$ cat src/rtl/dm_load_unit_pkg.sv
// Shared encodings for the data-memory load path: load ops, exception codes, FSM states.
// Also holds the small legality/alignment helpers used at request time.
package dm_load_unit_pkg;

  typedef enum logic [2:0] {
    OP_LW  = 3'b000,
    OP_LB  = 3'b001,
    OP_LBU = 3'b010,
    OP_LH  = 3'b011,
    OP_LHU = 3'b100
  } ld_op_e;

  typedef enum logic [1:0] {
    EXC_NONE     = 2'b00,
    EXC_MISALIGN = 2'b01,
    EXC_ILLEGAL  = 2'b10,
    EXC_TIMEOUT  = 2'b11
  } exc_code_e;

  typedef enum logic [1:0] {
    ST_IDLE  = 2'b00,
    ST_ISSUE = 2'b01,
    ST_WAIT  = 2'b10,
    ST_DONE  = 2'b11
  } state_e;

  function automatic logic op_is_legal(input logic [2:0] op);
    return (op <= OP_LHU);
  endfunction

  // Byte loads can never be misaligned; halves need bit 0 clear, words both low bits.
  function automatic logic op_is_misaligned(input logic [2:0] op, input logic [1:0] lo);
    logic res;
    res = 1'b0;
    case (op)
      OP_LW:         res = (lo != 2'b00);
      OP_LH, OP_LHU: res = lo[0];
      default:       res = 1'b0;
    endcase
    return res;
  endfunction

endpackage

$ cat src/rtl/dm_load_unit_ext.sv
// Combinational lane select and sign/zero extension of a loaded word.
// Kept standalone so the writeback stage can reuse it.
module load_ext
  import dm_load_unit_pkg::*;
(
  input  logic [2:0]  i_op,
  input  logic [1:0]  i_addr_lo,
  input  logic [31:0] i_word,
  output logic [31:0] o_data
);

  logic [7:0]  w_byte;
  logic [15:0] w_half;

  always_comb begin
    w_byte = 8'h00;
    case (i_addr_lo)
      2'b00:   w_byte = i_word[7:0];
      2'b01:   w_byte = i_word[15:8];
      2'b10:   w_byte = i_word[23:16];
      default: w_byte = i_word[31:24];
    endcase
    w_half = i_addr_lo[1] ? i_word[31:16] : i_word[15:0];

    o_data = 32'h0;
    case (i_op)
      OP_LW:   o_data = i_word;
      OP_LB:   o_data = {{24{w_byte[7]}}, w_byte};
      OP_LBU:  o_data = {24'h0, w_byte};
      OP_LH:   o_data = {{16{w_half[15]}}, w_half};
      OP_LHU:  o_data = {16'h0, w_half};
      default: o_data = 32'h0;
    endcase
  end

endmodule

$ cat src/rtl/dm_load_unit.sv
// Load unit: validates a load request, issues one word read, waits (with timeout)
// for the data, and returns the extracted result or an exception code.
module dm_load_unit
  import dm_load_unit_pkg::*;
#(
  parameter int TIMEOUT = 16
) (
  input  logic        clk,
  input  logic        reset,
  input  logic        ld_req,
  input  logic [2:0]  ld_op,
  input  logic [31:0] addr,
  input  logic [31:0] pc_in,
  output logic        mem_rd_en,
  output logic [31:0] mem_addr,
  input  logic [31:0] mem_rdata,
  input  logic        mem_rvalid,
  output logic        ld_busy,
  output logic        ld_done,
  output logic [31:0] ld_data,
  output logic        ld_exc,
  output logic [1:0]  exc_code,
  output logic [31:0] pc_out
);

  localparam int CW = $clog2(TIMEOUT + 1);

  state_e      r_state, w_state_next;
  exc_code_e   w_exc_next;
  logic [2:0]  r_op;
  logic [1:0]  r_addr_lo;
  logic [31:0] r_pc;
  logic [CW-1:0] r_cnt;
  logic        r_mem_rd_en, r_busy, r_done, r_exc;
  logic [1:0]  r_exc_code;
  logic [31:0] r_mem_addr, r_ld_data, r_pc_out;
  logic [31:0] w_ext_data;

  load_ext u_load_ext (
    .i_op      (r_op),
    .i_addr_lo (r_addr_lo),
    .i_word    (mem_rdata),
    .o_data    (w_ext_data)
  );

  // Illegal op outranks misalignment; rvalid outranks the timeout.
  always_comb begin
    w_state_next = r_state;
    w_exc_next   = EXC_NONE;
    case (r_state)
      ST_IDLE: begin
        if (ld_req) begin
          if (!op_is_legal(ld_op)) begin
            w_state_next = ST_DONE;
            w_exc_next   = EXC_ILLEGAL;
          end else if (op_is_misaligned(ld_op, addr[1:0])) begin
            w_state_next = ST_DONE;
            w_exc_next   = EXC_MISALIGN;
          end else begin
            w_state_next = ST_ISSUE;
          end
        end
      end
      ST_ISSUE: w_state_next = ST_WAIT;
      ST_WAIT: begin
        if (mem_rvalid) begin
          w_state_next = ST_DONE;
        end else if (r_cnt == CW'(TIMEOUT - 1)) begin
          w_state_next = ST_DONE;
          w_exc_next   = EXC_TIMEOUT;
        end
      end
      ST_DONE:  w_state_next = ST_IDLE;
      default:  w_state_next = ST_IDLE;
    endcase
  end

  always_ff @(posedge clk or negedge reset) begin
    if (!reset) begin
      r_state     <= ST_IDLE;
      r_op        <= 3'b000;
      r_addr_lo   <= 2'b00;
      r_pc        <= 32'h0;
      r_cnt       <= '0;
      r_mem_rd_en <= 1'b0;
      r_busy      <= 1'b0;
      r_done      <= 1'b0;
      r_exc       <= 1'b0;
      r_exc_code  <= EXC_NONE;
      r_mem_addr  <= 32'h0;
      r_ld_data   <= 32'h0;
      r_pc_out    <= 32'h0;
    end else begin
      r_state     <= w_state_next;
      r_busy      <= (w_state_next != ST_IDLE);
      r_mem_rd_en <= (w_state_next == ST_ISSUE);
      r_done      <= (w_state_next == ST_DONE);
      case (r_state)
        ST_IDLE: begin
          if (ld_req) begin
            r_op      <= ld_op;
            r_addr_lo <= addr[1:0];
            r_pc      <= pc_in;
            if (w_state_next == ST_ISSUE) begin
              r_mem_addr <= {addr[31:2], 2'b00};
            end else begin
              r_ld_data  <= 32'h0;
              r_pc_out   <= pc_in;
              r_exc      <= 1'b1;
              r_exc_code <= w_exc_next;
            end
          end
        end
        ST_ISSUE: r_cnt <= '0;
        ST_WAIT: begin
          if (w_state_next == ST_DONE) begin
            r_pc_out   <= r_pc;
            r_exc      <= !mem_rvalid;
            r_exc_code <= w_exc_next;
            r_ld_data  <= mem_rvalid ? w_ext_data : 32'h0;
          end else begin
            r_cnt <= r_cnt + CW'(1);
          end
        end
        default: ;
      endcase
    end
  end

  assign mem_rd_en = r_mem_rd_en;
  assign mem_addr  = r_mem_addr;
  assign ld_busy   = r_busy;
  assign ld_done   = r_done;
  assign ld_data   = r_ld_data;
  assign ld_exc    = r_exc;
  assign exc_code  = r_exc_code;
  assign pc_out    = r_pc_out;

endmodule

$ cat config.mk
export PLATFORM = ihp-sg13g2
export DESIGN_NAME = dm_load_unit
export DESIGN_NICKNAME = d
export VERILOG_FILES = /design/src/rtl/dm_load_unit_pkg.sv /design/src/rtl/dm_load_unit_ext.sv /design/src/rtl/dm_load_unit.sv
export SDC_FILE = /design/constraint.sdc
export NUM_CORES = 1
export LEC_CHECK = 0
export BUFFER_PORTS_ARGS = -buffer_cell sg13g2_buf_2
export CORE_MARGIN = 18
export CORE_UTILIZATION = 48
export CTS_CLUSTER_DIAMETER = 200
export DETAILED_ROUTE_END_ITERATION = 10
export PLACE_DENSITY_LB_ADDON = 0.25
export SETUP_SLACK_MARGIN = 0.2
export SYNTH_ARGS = -nofsm -noshare
export SYNTH_HDL_FRONTEND = slang
export SYNTH_SLANG_ARGS = --single-unit
$ cat constraint.sdc
create_clock -name clk -period 1.4 [get_ports clk]
set_input_delay 0.35 -clock clk [delete_from_list [all_inputs] [get_ports clk]]
set_output_delay 0.35 -clock clk [all_outputs]
set_load 0.1 [all_outputs]
* Yosys cells after proc, flatten, opt, wreduce, memory -nomap -nowiden
Cells that the tools add are included.
** Word-level totals
- Input bits :: 103
- Output and inout bits :: 102
- Word-level logic and storage cells :: 84
- Flip-flop bits (word level) :: 144
** Operators by class
- Equal/unequal tests :: 18
- Reduce and logical (&&, ||, !) cells :: 14
- Multiplexer cells :: 37
- Add/subtract/negate cells :: 1
- $lt $le $gt $ge :: 1
** Operator list (count)
- two-way mux 32 bit :: 7
- one-hot mux 32 bit (5 select lines) :: 1
- one-hot mux 32 bit (2 select lines) :: 2
- two-way mux 2 bit :: 12
- one-hot mux 8 bit (3 select lines) :: 1
- two-way mux 16 bit :: 1
- one-hot mux 5 bit (2 select lines) :: 1
- equality test 3 x 2 -> 1 bit, second input constant :: 3
- equality test 2 bit, second input constant :: 4
- inequality test 2 bit, second input constant :: 4
- one-hot mux 2 bit (4 select lines) :: 1
- nonzero test 2 bit :: 4
- two-way mux 1 bit :: 7
- equality test 2 x 1 -> 1 bit, second input constant :: 3
- equality test 3 bit, second input constant :: 2
- zero test 3 bit :: 2
- adder 5 x 1 -> 5 bit, second input constant :: 1
- equality test 5 x 4 -> 1 bit, second input constant :: 1
- two-way mux 5 bit :: 1
- zero test 2 bit :: 2
- one-hot mux 1 bit (2 select lines) :: 2
- one-hot mux 2 bit (2 select lines) :: 1
- AND reduction 2 bit :: 2
- AND reduction 4 bit :: 1
- other kinds (5) :: 5

* Depth between registers and ports, before layout
Gate-level depths: netlist of run 1.
- Word-level depth :: 14
- Depth in mapped cells :: 11
- Mapped depth without buffers :: 6

* Modules after synthesis
A second synthesis of run 1 with hierarchy kept.
** Unflattened totals
- Cells, all modules :: 545
- Area, all modules :: 12533.7 µm²
** By module, submodules not included
- dm_load_unit :: cells each 425, sequential area each 7054.4 µm², times used 1, area an instance 11147.7 µm²
- load_ext :: cells each 120, sequential area each 0.0 µm², times used 1, area an instance 1386.1 µm²

* Worst setup path after synthesis of run 1
Ideal clock, no wire load.
- Path kind :: input-to-reg
- Start point :: input port ld_op[0]
- End point :: register r_pc_out[10], in the netlist pc_out[10]
- Arrival :: 1.253 ns
- Library setup time :: 0.120 ns
- Path slack :: 0.027 ns
- Stages on the path :: 9
- Buffers on the path :: 3
- Required time :: 1.280 ns
- Cell sequence :: nor2_2 > mux2_1 > o21ai_1 > buf_4 > and2_2 > buf_16 > inv_16 > buf_16 > mux2_1
** Between the ends
- Cells in the longest elaborated chain, start to end :: 13
- Elaborated cells on any way between the ends :: 18
- Classes of those cells :: 1 x order compare; 6 x eq/ne; 8 x mux; 3 x reduce/logical
** RTL lines
- start, declared :: line dm_load_unit.sv:11 : input logic [2:0] ld_op,
- equality test 3 x 2 -> 1 bit or equality test 3 bit (tied branches) :: line dm_load_unit_pkg.sv:35 : case (op)
- OR reduction 2 bit :: line dm_load_unit_pkg.sv:35
- one-hot mux 1 bit (2 select lines) :: line dm_load_unit_pkg.sv:35
- two-way mux 1 bit :: line dm_load_unit.sv:53 : if (!op_is_legal(ld_op)) begin
- two-way mux 1 bit :: line dm_load_unit.sv:52 : if (ld_req) begin
- two-way mux 1 bit :: line dm_load_unit.sv:50 : case (r_state)
- two-way mux 2 bit :: line dm_load_unit.sv:56 : end else if (op_is_misaligned(ld_op, addr[1:0])) begin
- two-way mux 2 bit (*) :: line dm_load_unit.sv:53
- two-way mux 2 bit (*) :: line dm_load_unit.sv:52
- one-hot mux 2 bit (4 select lines) (*) :: line dm_load_unit.sv:50
- equality test 2 bit or equality test 2 x 1 -> 1 bit (tied branches) :: line dm_load_unit.sv:116, dm_load_unit.sv:104
- inequality test 2 bit (no source line)
- AND reduction 4 bit (no source line) (*)
- end signal, assigned :: line dm_load_unit.sv:108 : r_pc_out <= pc_in;
- end signal, assigned :: line dm_load_unit.sv:117 : r_pc_out <= r_pc;
- end, declared :: line dm_load_unit.sv:36 : logic [31:0] r_mem_addr, r_ld_data, r_pc_out;
Mark *: on every way between the ends. The rest lies on a longest branch, timed or not. The select of a mux whose other input is x is not followed.
A chain may end at the register's enable or synchronous reset.

* Final worst setup path of run 1
- Start point :: register r_cnt[1]
- End point :: register r_ld_data[21], in the netlist ld_data[21]
** Between the ends
- Cells in the longest elaborated chain, start to end :: 7
- Elaborated cells on any way between the ends :: 9
- Classes of those cells :: 5 x eq/ne; 3 x mux; 1 x reduce/logical
** RTL lines
- start, declared :: line dm_load_unit.sv:33 : logic [CW-1:0] r_cnt;
- start signal, assigned :: line dm_load_unit.sv:122 : r_cnt <= r_cnt + CW'(1);
- equality test 5 x 4 -> 1 bit (*) :: line dm_load_unit.sv:68 : end else if (r_cnt == CW'(TIMEOUT - 1)) begin
- two-way mux 2 bit (*) :: line dm_load_unit.sv:68
- two-way mux 2 bit (*) :: line dm_load_unit.sv:66 : if (mem_rvalid) begin
- one-hot mux 2 bit (4 select lines) (*) :: line dm_load_unit.sv:50
- equality test 2 bit or equality test 2 x 1 -> 1 bit (tied branches) :: line dm_load_unit.sv:116, dm_load_unit.sv:104
- inequality test 2 bit (no source line)
- AND reduction 4 bit (no source line) (*)
- end signal, assigned :: line dm_load_unit.sv:120 : r_ld_data <= mem_rvalid ? w_ext_data : 32'h0;
- end, declared :: line dm_load_unit.sv:36
Mark *: on every way between the ends. The rest lies on a longest branch, timed or not.

==> impl.org, run 1 <==
** Clocking
- Clock tree synthesis selected as its root buffer the cell sg13g2_buf_8.
- In this run, post-CTS hold repair placed 0 buffers.
- Clock edge transition at the registers on the reported setup and hold paths :: 0.03 ns
- The later pin in the worst-skew pair is clocked with a latency of approximately 0.37 ns.
- Number of levels in the clock H-tree :: 5
- TritonCTS clock tree :: built
- Cts bufs inserted :: just under 50
- The clock passes through at most 3 buffers.
- Clock tree synthesis found a total of 144 sinks.

** GRT
- Highest-utilization routing layer at the global route stage :: Metal2
- After global routing the overflow that remains totals 0.
- The first global-routing pass estimated 41920 µm of wire.
- Entering global routing, the biggest net connects 17 pins.
- Number of global-route vias before repair :: 6038
- Global routing consumed, on the Metal4 layer, less than 1% of the routing resources.
- Metal3 track utilization from global routing :: between 15 and 20%
- Total global routing track utilization :: under 10%
- The number of antenna violations at the first check in global routing came to 0.
- Global routing Metal2 resource utilization :: roughly 22%

** Route
- DRT Wirelength :: 28570 µm
- The detailed router finished its first iteration with roughly 380 violations.
- Remaining antenna violation count :: 0
- Vias after detailed routing :: roughly 5700
- Dividing the detail-routed wire length by the instance count gives approximately 31 µm.
- The pre-antenna-repair detailed-routing pass consisted of 5 iterations.
- DRC :: 0
- Routed via count divided by cell count :: around 6.1

** Power and ir drop
- Across the VDD grid, the largest voltage drop is approximately 30 mV.
- Switching component of the power :: roughly 0.0092 W
- Leakage component of the power :: just over 700 nW
- Clock network power share :: about a fifth
- Power share of the combinational group :: between 40% and 50%
- The internal portion of the total power is between 0.015 and 0.02 W.
- Net switching is between 30% and 40% of the power.
- Power spread over the standard cell area amounts to 1450 nW/µm².
- Sequential share of power :: a little under two fifths

** Layout
- Ratio of cells with drive above 1 in the final layout :: about a third
- Ant. Diodes :: 0
- The net count of the finished layout is 1018.
- Area growth from synthesis to layout :: 33.04%

** Timing
- The smallest clock period supported by the final layout is computed as ~1.3 ns.
- Number of pins exceeding their max-slew limit in the final report :: 0
- Hold violation total from the final report :: 0
- The max-fanout violation count came to 1.
- Setup skew after layout :: ~0.0094 ns
- Hold is met by around 0.17 ns.
- Static timing analysis puts the maximum clock frequency at around 0.79 GHz.
- Ratio of final minimum period to clock period :: 90.18%
- Relative slew slack :: roughly 90%
- Summed over all failing endpoints, the final setup total negative slack is 0 ns.
- Setup violations remaining at the end of the flow were counted as 0.
- Setup repair after global routing could not meet its margin everywhere.
- At the pin with the least slew margin, the transition time is between 0.2 and 0.25 ns.

** Status
- The final reports fail on fanout limit.
- Status :: finished with violations

** Logic synthesis
- Counting flops and latches in the post-synthesis netlist gives approximately 140.
- Averaged over all synthesized cells, the footprint is between 20 and 25 µm².
- The cell area that synthesis handed to floorplanning was 12760 µm².
- Distinct cell type count after synthesis :: 34
- For this run, the number of Yosys warnings is 1.
- Summing the sequential cell areas from Yosys gives around 55% of the chip area.
- Post-synth top flop :: sg13g2_dfrbpq_1
- Cell count after synthesis :: roughly 600

** Placed design
- At the end of routability-driven placement, the weighted congestion stood at about 0.53.
- IO buf count :: just over 200
- DPL Wire Length :: around 22000 µm

** Critical path
- STA classifies the critical path endpoint as a register.
- Category of the most critical setup path :: register to register
- Cell family contributing the most delay on the critical path :: simple AND/OR/NAND/NOR gates
- STA classifies the critical path startpoint as a register.
- The number of buffers and inverters on the critical path is 3.
- At the worst endpoint, the required time is between 1.5 and 2 ns.
- Biggest cell delay along the critical path :: approximately 0.20 ns
- Data on the critical path arrives at its endpoint at 1.52 ns.
- Critical Path Fanout Max :: 6
- The slowest stage of the critical path is the sg13g2_dfrbpq_2 cell.
- Cells traversed along the worst timing path :: nand4_1, buf_1, nor2_2, o21ai_1, and2_2, buf_8, buf_2, a21o_1

** Floorplanning
- Number of top-level design ports :: ~210
- Effective utilization at floorplan :: between 40% and 50%
- Tap Count :: 0
- In this run the horizontal extent of the chip is 199.1 µm.
- The region available for standard cell placement spans 25830 µm².
- From bottom edge to top edge, the die measures approximately 200 µm.
- Die ar. :: around 40000 µm²
- In this run the core area contains 42 standard-cell rows.

** Worst hold path
- Class of the tightest hold or removal check :: primary input to register

** Run
- Number of max-cap violations :: 0
-- power groups by stage --
stage | clock [W] | sequential [W] | combinational [W]
after floorplan | 0 | 0.0134 | 0.00382
after global placement | 0 | 0.00901 | 0.0101
after detailed placement | 0 | 0.00906 | 0.0103
after CTS | 0.00494 | 0.00904 | 0.0103
after global routing | 0.00513 | 0.00921 | 0.0112
final | 0.00489 | 0.00905 | 0.0107
-- final cells by class --
class                   count  area [µm²]
clock inverters            16       87.09
flip-flops and latches    144        7065
fillers                  1202        8856
clock buffers              49        1504
tie cells                   2       14.52
inverters                  18       127.0
repair buffers            318        3199
multi-input cells         382        4981
-- repair_timing --
action	4_1_cts	5_1_grt
cloned	0	0
pin swaps	2	7
resized for setup	9	41
setup buffers	12	7
setup endpoints to repair	45	78
-- per-layer routing --
layer   wire (µm)  vias up
Metal1          -     2885
Metal2      14430     2594
Metal3      13040      175
Metal4       1078        4
Metal5         21        -
-- state kept, by name, indices dropped and copies added (netlist names), 2 cells and up --
name / cells
r_state: 2
ld_data: 32
pc_out: 32
r_op: 3
r_pc: 32
r_addr_lo: 2
mem_addr: 30
r_cnt: 5
exc_code: 2
-- stage by stage --
stage          worst slack, ns  utilization (%)  cell area [µm²]  power (W)  std cells
2_1_floorplan          0.03767                -            12780    0.01719        594
3_3_place_gp          -0.03108            57.80            14930    0.01911        845
3_5_place_dp          -0.08152            57.80            14930    0.01931        845
4_1_cts                 0.2005            64.40            16640    0.02430        922
5_1_grt                0.07085            65.72            16980    0.02550        929
6_report                0.1375            65.72            16980    0.02461        929
-- Yosys cell counts, drive strengths merged, types with 5 or more instances --
master  number  area (µm²)
nand2       34       246.8
nand3       21       190.5
nand4       12       130.6
a22oi       18       195.3
a21o        18       228.6
o21ai       41       372.0
nand3b       5       63.50
nand2b       6       54.43
nor2        16       130.6
a21oi       32       290.3
and2        10       92.53
buf         48       615.1
mux2       146        2649
inv         18       127.0
nor2b        8       79.83
nor3         5       52.62
dfrbpq     144        7054
-- cell usage in the layout (no fill, tap or decap), types with 2 or more instances in the layout --
cell type and instances:
sg13g2_a21oi_1 32, sg13g2_mux2_1 146, sg13g2_tielo 2, sg13g2_nand2_1 34, sg13g2_buf_2 224, sg13g2_dfrbpq_2 6, sg13g2_nor3_1 3, sg13g2_a22oi_1 18
sg13g2_mux4_1 2, sg13g2_a21o_1 18, sg13g2_nor2b_2 2, sg13g2_buf_1 66, sg13g2_nand3_1 21, sg13g2_and2_1 8, sg13g2_nor2b_1 6, sg13g2_buf_16 21
sg13g2_nand4_1 12, sg13g2_nand2b_1 6, sg13g2_nand3b_1 5, sg13g2_buf_4 9, sg13g2_dfrbpq_1 138, sg13g2_and2_2 2, sg13g2_o21ai_1 41, sg13g2_xor2_1 2
sg13g2_nor3_2 2, sg13g2_nor2_2 5, sg13g2_inv_1 33, sg13g2_buf_8 47, sg13g2_nor2_1 11
-- final timing paths --
path                                      startpoint                  endpoint  slack [ns]  depth (start not counted)
worst max-delay path            r_cnt[1]$_DFFE_PN0P_   ld_data[21]$_DFFE_PN0P_        0.14                          8
worst min-delay path                        addr[20]  mem_addr[20]$_DFFE_PN0P_        0.17                          2
worst max register to register  r_cnt[1]$_DFFE_PN0P_   ld_data[21]$_DFFE_PN0P_        0.14                          8
worst min register to register    ld_exc$_DFFE_PN0P_        ld_exc$_DFFE_PN0P_        0.29                          2
max in group asynchronous                      reset   ld_data[11]$_DFFE_PN0P_        0.72                          3
min in group asynchronous                      reset  mem_addr[20]$_DFFE_PN0P_        0.34                          2
-- worst reg2reg max path, delay by kind of cell, from the launching register on --
kind / cells / stage delay (ns)
flops: 1 / 0.20
simple gates: 3 / 0.40
compound gates: 2 / 0.23
buf+inv: 3 / 0.33
-- logic make-up (layout without fill, tap and decap cells) --
group	after synthesis	in the layout	synth area share [%]
compound gates	110	110	8.626
xor+xnor	3	3	0.3413
flops	144	144	55.29
buf+inv	66	401	5.816
simple gates	121	121	8.517
other cells	1	2	0.05688
mux	148	148	21.36
(Power assumes the default switching activity.)
==> inputs of run 2 (changes only) <==
SYNTH_HIERARCHICAL = 1   (was not set)
clock period = 1.15 ns   (was 1.4 ns; I/O delays follow)
==> run 2 against run 1 <==
The run ends with fanout limit, setup timing unresolved. Fmax is 1.8% lower. Power is 57% higher. Highest routed layer unchanged. Register-to-register slack worse by 0.27 ns. Design area is 30% higher. Critical path type unchanged. Hold slack worse by 0.055 ns. Sequential power is 35% higher.
==> impl.org, run 2 <==
** Placed design
- The routability congestion estimate from global placement is 0.5699 (was 0.5289).
- The count of buffers from port buffering is 202 (unchanged).
- DPL Wire Length :: 21630 µm (was 22090 µm)
- Total placed cells including tap cells :: 824 (was 845)
- The instance area at placement was 15050 µm² (was 14930 µm²).

** Run
- The max-capacitance violation count was 0 (unchanged).

** Critical path
- Cells traversed along the worst timing path: mux4_1, nand3b_1, o21ai_1, buf_2, a21o_1, and2_1, a21o_1 (was nand4_1, buf_1, nor2_2, o21ai_1, and2_2, buf_8, buf_2, a21o_1).
- Cell family contributing the most delay on the critical path :: compound AO/OA/AOI/OAI gates (was simple AND/OR/NAND/NOR gates)
- Count of cells along the worst register-to-register path :: 7 (was 8)
- The buffering stage count on the worst path with inverters included came to 1 (was 3).
- The arrival time of data at the critical path endpoint came to 1.54 ns (was 1.52 ns).
- Biggest cell delay along the critical path :: 0.23 ns (was 0.20 ns)
- Data required time of the worst path :: 1.40 ns (was 1.66 ns)
- The peak fanout along the critical path was 8 (was 6).
- The endpoint type of the worst setup path is a register (unchanged).
- The number of cells on the critical path is 7 (was 8).
- Most common cell type on the critical path :: sg13g2_a21o_1
- Critical Path Slowest Stage Cell :: sg13g2_mux4_1 (was sg13g2_dfrbpq_2)
- The reg-to-reg critical path endpoint is ld_data[18]$_DFFE_PN0P_ (was ld_data[21]$_DFFE_PN0P_).
- Startpoint of the most critical register-to-register path :: r_addr_lo[1]$_DFFE_PN0P_ (was r_cnt[1]$_DFFE_PN0P_)
- The internal reg-to-reg setup slack is -0.14 ns (was 0.14 ns).
- Category of the most critical setup path :: register to register (unchanged)
- Startpoint types :: register (unchanged)

** Floorplanning
- The area of the die was 39040 µm² (was 39620 µm²).
- The top-level I/O count came to 205 (unchanged).
- Die X-Extent :: 197.6 µm (was 199.1 µm)
- Tap Count :: 0 (unchanged)
- The vertical die dimension came to 197.6 µm (was 199.1 µm).
- The initial core utilization came to 48.95% (was 49.40%).
- Area of the core :: 25600 µm² (was 25830 µm²)
- Std-Cell Rows :: 42 (unchanged)

** Status
- Violated checks: fanout limit, setup timing (was fanout limit).
- Status :: finished with violations (unchanged)

** Logic synthesis
- The top-area cell type share of the netlist area is 56.28% (was 55.29%).
- Register area share after synthesis :: 56.28% (was 55.29%)
- Cell taking the most area after synthesis :: sg13g2_dfrbpq_1 (unchanged)
- Distinct cell type count after synthesis :: 33 (was 34)
- Post-synth top flop :: sg13g2_dfrbpq_1 (unchanged)
- The gate count after technology mapping came to 545 (was 593).
- Top cells by area in the synthesized netlist: sg13g2_dfrbpq_1, sg13g2_mux2_1, sg13g2_a21o_1 (was sg13g2_dfrbpq_1, sg13g2_mux2_1, sg13g2_o21ai_1).
- Top post-synthesis cells by count :: sg13g2_dfrbpq_1, sg13g2_mux2_1, sg13g2_a21o_1 (was sg13g2_mux2_1, sg13g2_dfrbpq_1, sg13g2_o21ai_1)
- Number of storage elements in the synthesis netlist :: 144 (unchanged)
- The area of the mapped netlist came to 12530 µm² (was 12760 µm²).
- The most numerous cell in the Yosys netlist is sg13g2_dfrbpq_1 (was sg13g2_mux2_1).
- Yosys warning total :: 4 (was 1)
- The synthesized area per cell is 23.00 µm² (was 21.52 µm²).

** Route
- The total wirelength of the detailed-routed design was 39430 µm (was 28570 µm).
- The routed wire length per instance was 38.96 µm (was 30.75 µm).
- Routed via count divided by cell count :: 6.250 (was 6.090)
- Remaining antenna violation count :: 0 (unchanged)
- DRC :: 0 (unchanged)
- Number of search-and-repair iterations in the first detailed-routing pass :: 5 (unchanged)
- First DRT Iteration DRCs :: 521 (was 383)
- Vias after detailed routing :: 6325 (was 5658)

** Clocking
- The depth of the CTS H-tree was 5 (unchanged).
- Cts hold-fix bufs :: 0 (unchanged)
- Cts bufs inserted :: 49 (unchanged)
- TritonCTS sink count :: 144 (unchanged)
- Clock Tree Root :: sg13g2_buf_8 (unchanged)
- The CTS tree is built (unchanged).
- Insertion delay of the later-clocked pin in the worst-skew pair :: 0.38 ns (was 0.37 ns)
- The clock-pin slew on the worst setup and hold paths is 0.03 ns (about the same).
- The number of buffers between clock root and the deepest sink is 3 (unchanged).

** Worst hold path
- Worst Hold Endpoint :: mem_addr[21]$_DFFE_PN0P_ (was mem_addr[20]$_DFFE_PN0P_)
- The depth of the worst hold-timing path is 2 (unchanged).
- The hold path startpoint was addr[21] (was addr[20]).
- The class of the worst hold path is primary input to register (unchanged).

** Layout
- Commonest cells after routing, fill and taps aside :: sg13g2_buf_1, sg13g2_mux2_1, sg13g2_buf_2 (was sg13g2_buf_2, sg13g2_mux2_1, sg13g2_dfrbpq_1)
- Number of inserted filler cells in the final layout :: 664 (was 1202)
- The area used by multi-input combinational logic came to 4766 µm² (was 4981 µm²).
- Ant. Diodes :: 0 (unchanged)
- The end-of-flow core utilization came to 86.00% (was 65.72%).
- The area added between synthesis and finish came to 75.70% (was 33.04%).
- Most common cell after layout, fill and taps aside :: sg13g2_buf_1 (was sg13g2_buf_2)
- Sequential cell area :: 7249 µm² (was 7065 µm²)
- Area of all placed cells without fillers :: 22020 µm² (was 16980 µm²)
- Non-Filler Instances :: 1012 (was 929)
- The number of nets in the final layout was 1101 (was 1018).
- Ratio of cells with drive above 1 in the final layout :: 45.65% (was 34.45%)

** Timing
- Pins over their fanout limit :: 1 (unchanged)
- Number of pins exceeding their max-slew limit in the final report :: 0 (unchanged)
- The summed negative setup slack over all endpoints was -1.812 ns (was 0 ns).
- The final period demand of the worst path came to 1.286 ns (was 1.262 ns).
- The total of endpoints with negative setup slack in the final report was 32 (was 0).
- The post-route worst setup slack came to -0.1362 ns (was 0.1375 ns).
- Maximum achievable frequency :: 0.7775 GHz (was 0.7921 GHz)
- Tightest hold margin :: 0.1145 ns (was 0.1692 ns)
- Hold violation total from the final report :: 0 (unchanged)
- RSZ-0062 raised after global routing :: true (unchanged)
- Setup skew after layout :: 0.01791 ns (was 0.009379 ns)
- Relative slew slack :: 90.04% (was 90.35%)
- The actual transition at the worst max-transition pin came to 0.2498 ns (was 0.2420 ns).
- The final worst-path cycle share was 111.8% (was 90.18%).

** GRT
- Largest net degree at the start of global routing :: 17 (unchanged)
- Total global routing track utilization :: 11.75% (was 9.307%)
- The global-route wire length before repair was 51030 µm (was 41920 µm).
- Number of antenna violations at the first check in global routing :: 0 (unchanged)
- The total global routing overflow came to 0 (unchanged).
- The via count of the first global-routing pass was 6377 (was 6038).

** Power and ir drop
- Leakage component of the power :: 565.1 nW (was 705.7 nW)
- Pwr dens :: 1757 nW/µm² (was 1450 nW/µm²)
- The worst supply voltage drop on vdd is 19.41 mV (was 29.57 mV).
[run 2: worst max path at each step]
stage	start	endpoint
after global routing	r_addr_lo[1]$_DFFE_PN0P_	ld_data[18]$_DFFE_PN0P_
after detailed placement	ld_op[1]	pc_out[12]$_DFFE_PN0P_
after floorplan	r_addr_lo[1]$_DFFE_PN0P_	ld_data[17]$_DFFE_PN0P_
final	r_addr_lo[1]$_DFFE_PN0P_	ld_data[18]$_DFFE_PN0P_
after global placement	ld_op[1]	ld_data[8]$_DFFE_PN0P_
after CTS	r_addr_lo[1]$_DFFE_PN0P_	ld_data[20]$_DFFE_PN0P_
[run 2: cells by family (layout without fill, tap and decap cells)]
kind of cell,count (synthesis),count (layout),synth area share [%]
DFF,144,144,56.28
xor gates and xnor gates,1,1,0.1158
other,1,2,0.05790
AOI/OAI and AO/OA,100,100,9.249
muxes,140,140,21.09
buffers and inverters,60,526,6.037
and+or+nand+nor,99,99,7.166
[run 2: report_power, final]
| part | internal, W | total [W] | switching [W] |
|---|---|---|---|
| Sequential | 0.0104 | 0.0122 | 0.00181 |
| Clock | 0.00417 | 0.00619 | 0.00202 |
| Combinational | 0.0107 | 0.0203 | 0.00957 |
| Total | 0.0253 | 0.0387 | 0.0134 |
[run 2: through the flow]
stage	setup slack (ns)	power [W]
floorplan	-0.08411	0.02112
global placement	-0.2237	0.02352
detailed placement	-0.5225	0.02375
CTS	-0.04351	0.03599
global route	-0.2096	0.03973
finish	-0.1362	0.03869
[run 2: cell type report]
| type | count | share of cell area, % |
|---|---|---|
| Inverter | 21 | 0.5932 |
| Tie cell | 2 | 0.06591 |
| Clock inverter | 16 | 0.3955 |
| Multi-Input combinational cell | 340 | 21.64 |
| Timing Repair Buffer | 440 | 37.55 |
| Sequential cell | 144 | 32.92 |
| Clock buffer | 49 | 6.830 |
[run 2: timing repair]
action	in CTS	in global routing
endpoints found under the setup margin	238	230
setup buffers	74	49
gates cloned	0	0
resized for setup	422	67
pin swaps	12	6
[run 2: per-layer routing]
metal | vias up | GRT usage (%) | routed length (µm)
Metal5 | - | 0 | 23
Metal4 | 8 | 0.4889 | 1237
Metal3 | 206 | 17.43 | 16280
Metal2 | 3152 | 30.62 | 21890
Metal1 | 2959 | - | -
==> inputs of run 3 (changes only) <==
GPL_TIMING_DRIVEN = 0   (was not set)
==> run 3 against run 2 <==
The flow still finishes with violations (fanout limit, setup timing). Global-route usage down 1.5 points. Count of clock-buffer cells in the layout unchanged. Worst setup slack worse by 0.25 ns. Die area unchanged. Combinational power up 4%. Via count up 0.47%. Fmax down 16%. Register-to-register slack worse by 0.25 ns. Hold slack worse by 0.00054 ns. Largest cell class unchanged. Largest power group unchanged.
==> impl.org, run 3 (synthesis gave the netlist of run 2 again) <==
** Status
- Status: finished with violations (unchanged).
- Violated checks: fanout limit, setup timing (unchanged).

** Floorplanning
- The number of rows created at floorplan is 42 (unchanged).
- The vertical die dimension was 197.6 µm (unchanged).
- Die ar. :: 39040 µm² (unchanged)
- The number of tap cells inserted is 0 (unchanged).
- The width of the die is 197.6 µm (unchanged).
- Effective utilization at floorplan :: 48.95% (unchanged)
- Number of top-level design ports :: 205 (unchanged)
- The standard cell core area came to 25600 µm² (unchanged).

** Power and ir drop
- Switching portion of total power :: 34.10% (was 34.63%)
- Cell-internal power :: 0.02597 W (was 0.02529 W)
- Switching component of the power :: 0.01344 W (was 0.01340 W)
- The worst supply voltage drop on vdd is 15.48 mV (was 19.41 mV).
- Clock network power share :: 15.7% (was 16.0%)
- Leakage component of the power :: 559.2 nW (was 565.1 nW)
- The sequential fraction of design power was 30.6% (was 31.7%).
- Power share of the combinational group :: 53.8% (was 52.3%)
- Pwr dens :: 1764 nW/µm² (was 1757 nW/µm²)

** Timing
- Setup skew after layout :: 0.01216 ns (was 0.01791 ns)
- Maximum achievable frequency :: 0.6510 GHz (was 0.7775 GHz)
- RSZ-0062 raised after global routing :: true (unchanged)
- The final period demand of the worst path is 1.536 ns (was 1.286 ns).
- Number of pins exceeding their max-slew limit in the final report :: 0 (unchanged)
- Final setup slack of the worst path :: -0.3862 ns (was -0.1362 ns)
- The total of endpoints with negative setup slack in the final report is 133 (was 32).
- Ratio of final minimum period to clock period :: 133.6% (was 111.8%)
- The summed negative setup slack over all endpoints is -21.99 ns (was -1.812 ns).
- The number of failing hold endpoints at the final stage is 0 (unchanged).
- Relative slew slack :: 89.01% (was 90.04%)
- Pins over their fanout limit :: 1 (unchanged)
- Worst Max-Slew Pin Slew :: 0.2756 ns (was 0.2498 ns)

** Layout
- Commonest cells after routing, fill and taps aside: sg13g2_mux2_1, sg13g2_buf_1, sg13g2_buf_16 (was sg13g2_buf_1, sg13g2_mux2_1, sg13g2_buf_2).
- The total inserted antenna cells came to 0 (unchanged).
- The share of post-route cells with drive strength above 1 was 46.65% (was 45.65%).
- Area growth from synthesis to layout :: 78.27% (was 75.70%)
- Most common cell after layout, fill and taps aside :: sg13g2_mux2_1 (was sg13g2_buf_1)
- The post-route non-filler standard cell count was 1001 (was 1012).
- Nets@finish :: 1090 (was 1101)

** Clocking
- Clock edge transition at the registers on the reported setup and hold paths :: 0.03 ns (about the same)
- Insertion delay of the later-clocked pin in the worst-skew pair :: 0.38 ns (about the same)
- TritonCTS sink count :: 144 (unchanged)
- The CTS tree is built (unchanged).
- The number of buffers between clock root and the deepest sink was 3 (unchanged).
- Cts bufs inserted :: 49 (unchanged)
- Cts hold-fix bufs :: 0 (unchanged)
- The root buffer cell is sg13g2_buf_8 (unchanged).
- Number of levels in the clock H-tree :: 5 (unchanged)

** Placed design
- Worst slack at placement :: -0.9304 ns (was -0.5225 ns)
- IO buf count :: 202 (unchanged)
- Total placed cells including tap cells :: 803 (was 824)
- The routability congestion estimate from global placement was 0.5639 (was 0.5699).
- The total half-perimeter wirelength after legalization and detailed placement came to 22130 µm (was 21630 µm).

** GRT
- Wire length of the first global-routing pass :: 45290 µm (was 51030 µm)
- Number of global-route vias before repair :: 5986 (was 6377)
- The total global routing overflow is 0 (unchanged).
- Largest net degree at the start of global routing :: 17 (unchanged)
- Number of antenna violations at the first check in global routing :: 0 (unchanged)
- The global-route total usage across every layer was 10.30% (was 11.75%).

** Route
- Vias after detailed routing :: 6355 (was 6325)
- Remaining antenna violation count :: 0 (unchanged)
- DRC :: 0 (unchanged)
- DRT Wirelength :: 39170 µm (was 39430 µm)
- The count of TritonRoute iterations in the first routing pass came to 5 (unchanged).
- The detail-routed via count per cell came to 6.349 (was 6.250).
- Metal4 Wirelength :: 1500 µm (was 1237 µm)
- Routed length on Metal3 :: 16000 µm (was 16280 µm)
- The initial DRC count came to 429 (was 521).
- The routed wire length per instance came to 39.13 µm (was 38.96 µm).
- The detailed-routing wirelength on Metal2 came to 21670 µm (was 21890 µm).

** Critical path
- Worst setup EP type :: register (unchanged)
- Data required time of the worst path :: 1.40 ns (about the same)
- Category of the most critical setup path :: register to register (unchanged)
- Data arrival, critical path :: 1.79 ns (was 1.54 ns)
- Startpoint types :: register (unchanged)
- Critical Path Fanout Max :: 6 (was 8)

** Worst hold path
- Class of the tightest hold or removal check :: primary input to register (unchanged)

** Run
- The max-capacitance violation count came to 0 (unchanged).
[run 3: cell types whose count changed in the layout (fill, tap and decap cells not counted), sizes merged]
cell	previous run	this run
buf	489	478
[run 3: layout make-up]
class                      count  area [µm²]
tie                            2       14.52
inverter                      21       147.0
sequential                   144        7239
buffer                        39       979.8
multi-input combinational    340        4746
timing repair buffer         390        7626
clock buffer                  49        1504
fill                         616        3260
clock inverter                16       87.09
[run 3: what timing repair did]
item                                    CTS  global route
endpoints found under the setup margin  236           249
pin swaps                                12             5
setup buffers                            36            97
resized for setup                       166           391
[run 3: path summary, 6_finish.rpt]
path | slack, ns | endpoint | cells after the start | from
setup / recovery | -0.39 | ld_data[16]$_DFFE_PN0P_ | 13 | r_addr_lo[1]$_DFFE_PN0P_
hold / removal | 0.11 | mem_addr[27]$_DFFE_PN0P_ | 2 | addr[27]
setup reg to reg | -0.39 | ld_data[16]$_DFFE_PN0P_ | 13 | r_addr_lo[1]$_DFFE_PN0P_
hold reg to reg | 0.31 | r_cnt[4]$_DFFE_PN0P_ | 1 | r_cnt[4]$_DFFE_PN0P_
max in group asynchronous | 0.26 | r_pc[19]$_DFFE_PN0P_ | 4 | reset
min in group asynchronous | 0.31 | mem_addr[29]$_DFFE_PN0P_ | 2 | reset
[run 3: power groups by stage]
stage          logic (W)  registers (W)  clock network [W]
2_1_floorplan    0.00484         0.0163                  0
3_3_place_gp      0.0126         0.0109                  0
3_5_place_dp      0.0130         0.0110                  0
4_1_cts           0.0152         0.0110            0.00602
5_1_grt           0.0218         0.0122            0.00642
6_report          0.0212         0.0121            0.00617
[run 3: critical path, stage by stage (launching register included)]
cell and delay (ns):
sg13g2_dfrbpq_2 0.20, sg13g2_buf_16 0.08, sg13g2_buf_16 0.07, sg13g2_mux4_1 0.20, sg13g2_nand3b_1 0.09, sg13g2_buf_4 0.10
sg13g2_buf_8 0.07, sg13g2_o21ai_1 0.05, sg13g2_buf_4 0.14, sg13g2_buf_1 0.09, sg13g2_buf_8 0.08, sg13g2_a21o_1 0.07
sg13g2_and2_1 0.10, sg13g2_a21o_1 0.09
[run 3: layer usage]
layer,vias up,GRT usage [%],part of all wire (%)
Metal3,245,16.02,41
Metal1,2942,-,-
Metal4,4,0.4434,3.8
Metal2,3164,25.86,55
Metal5,-,0,0.013
[run 3: stage by stage]
stage                     area [µm²]  power, W  utilization (%)  hold WS (ns)
after floorplan                12660   0.02112                -        0.2651
after global placement         14490   0.02354            56.58        0.2824
after detailed placement       14890   0.02400            58.14        0.2880
after CTS                      18100   0.03226            70.68       0.08564
after global routing           22340   0.04040            87.27       0.08276
final                          22340   0.03941            87.27        0.1139
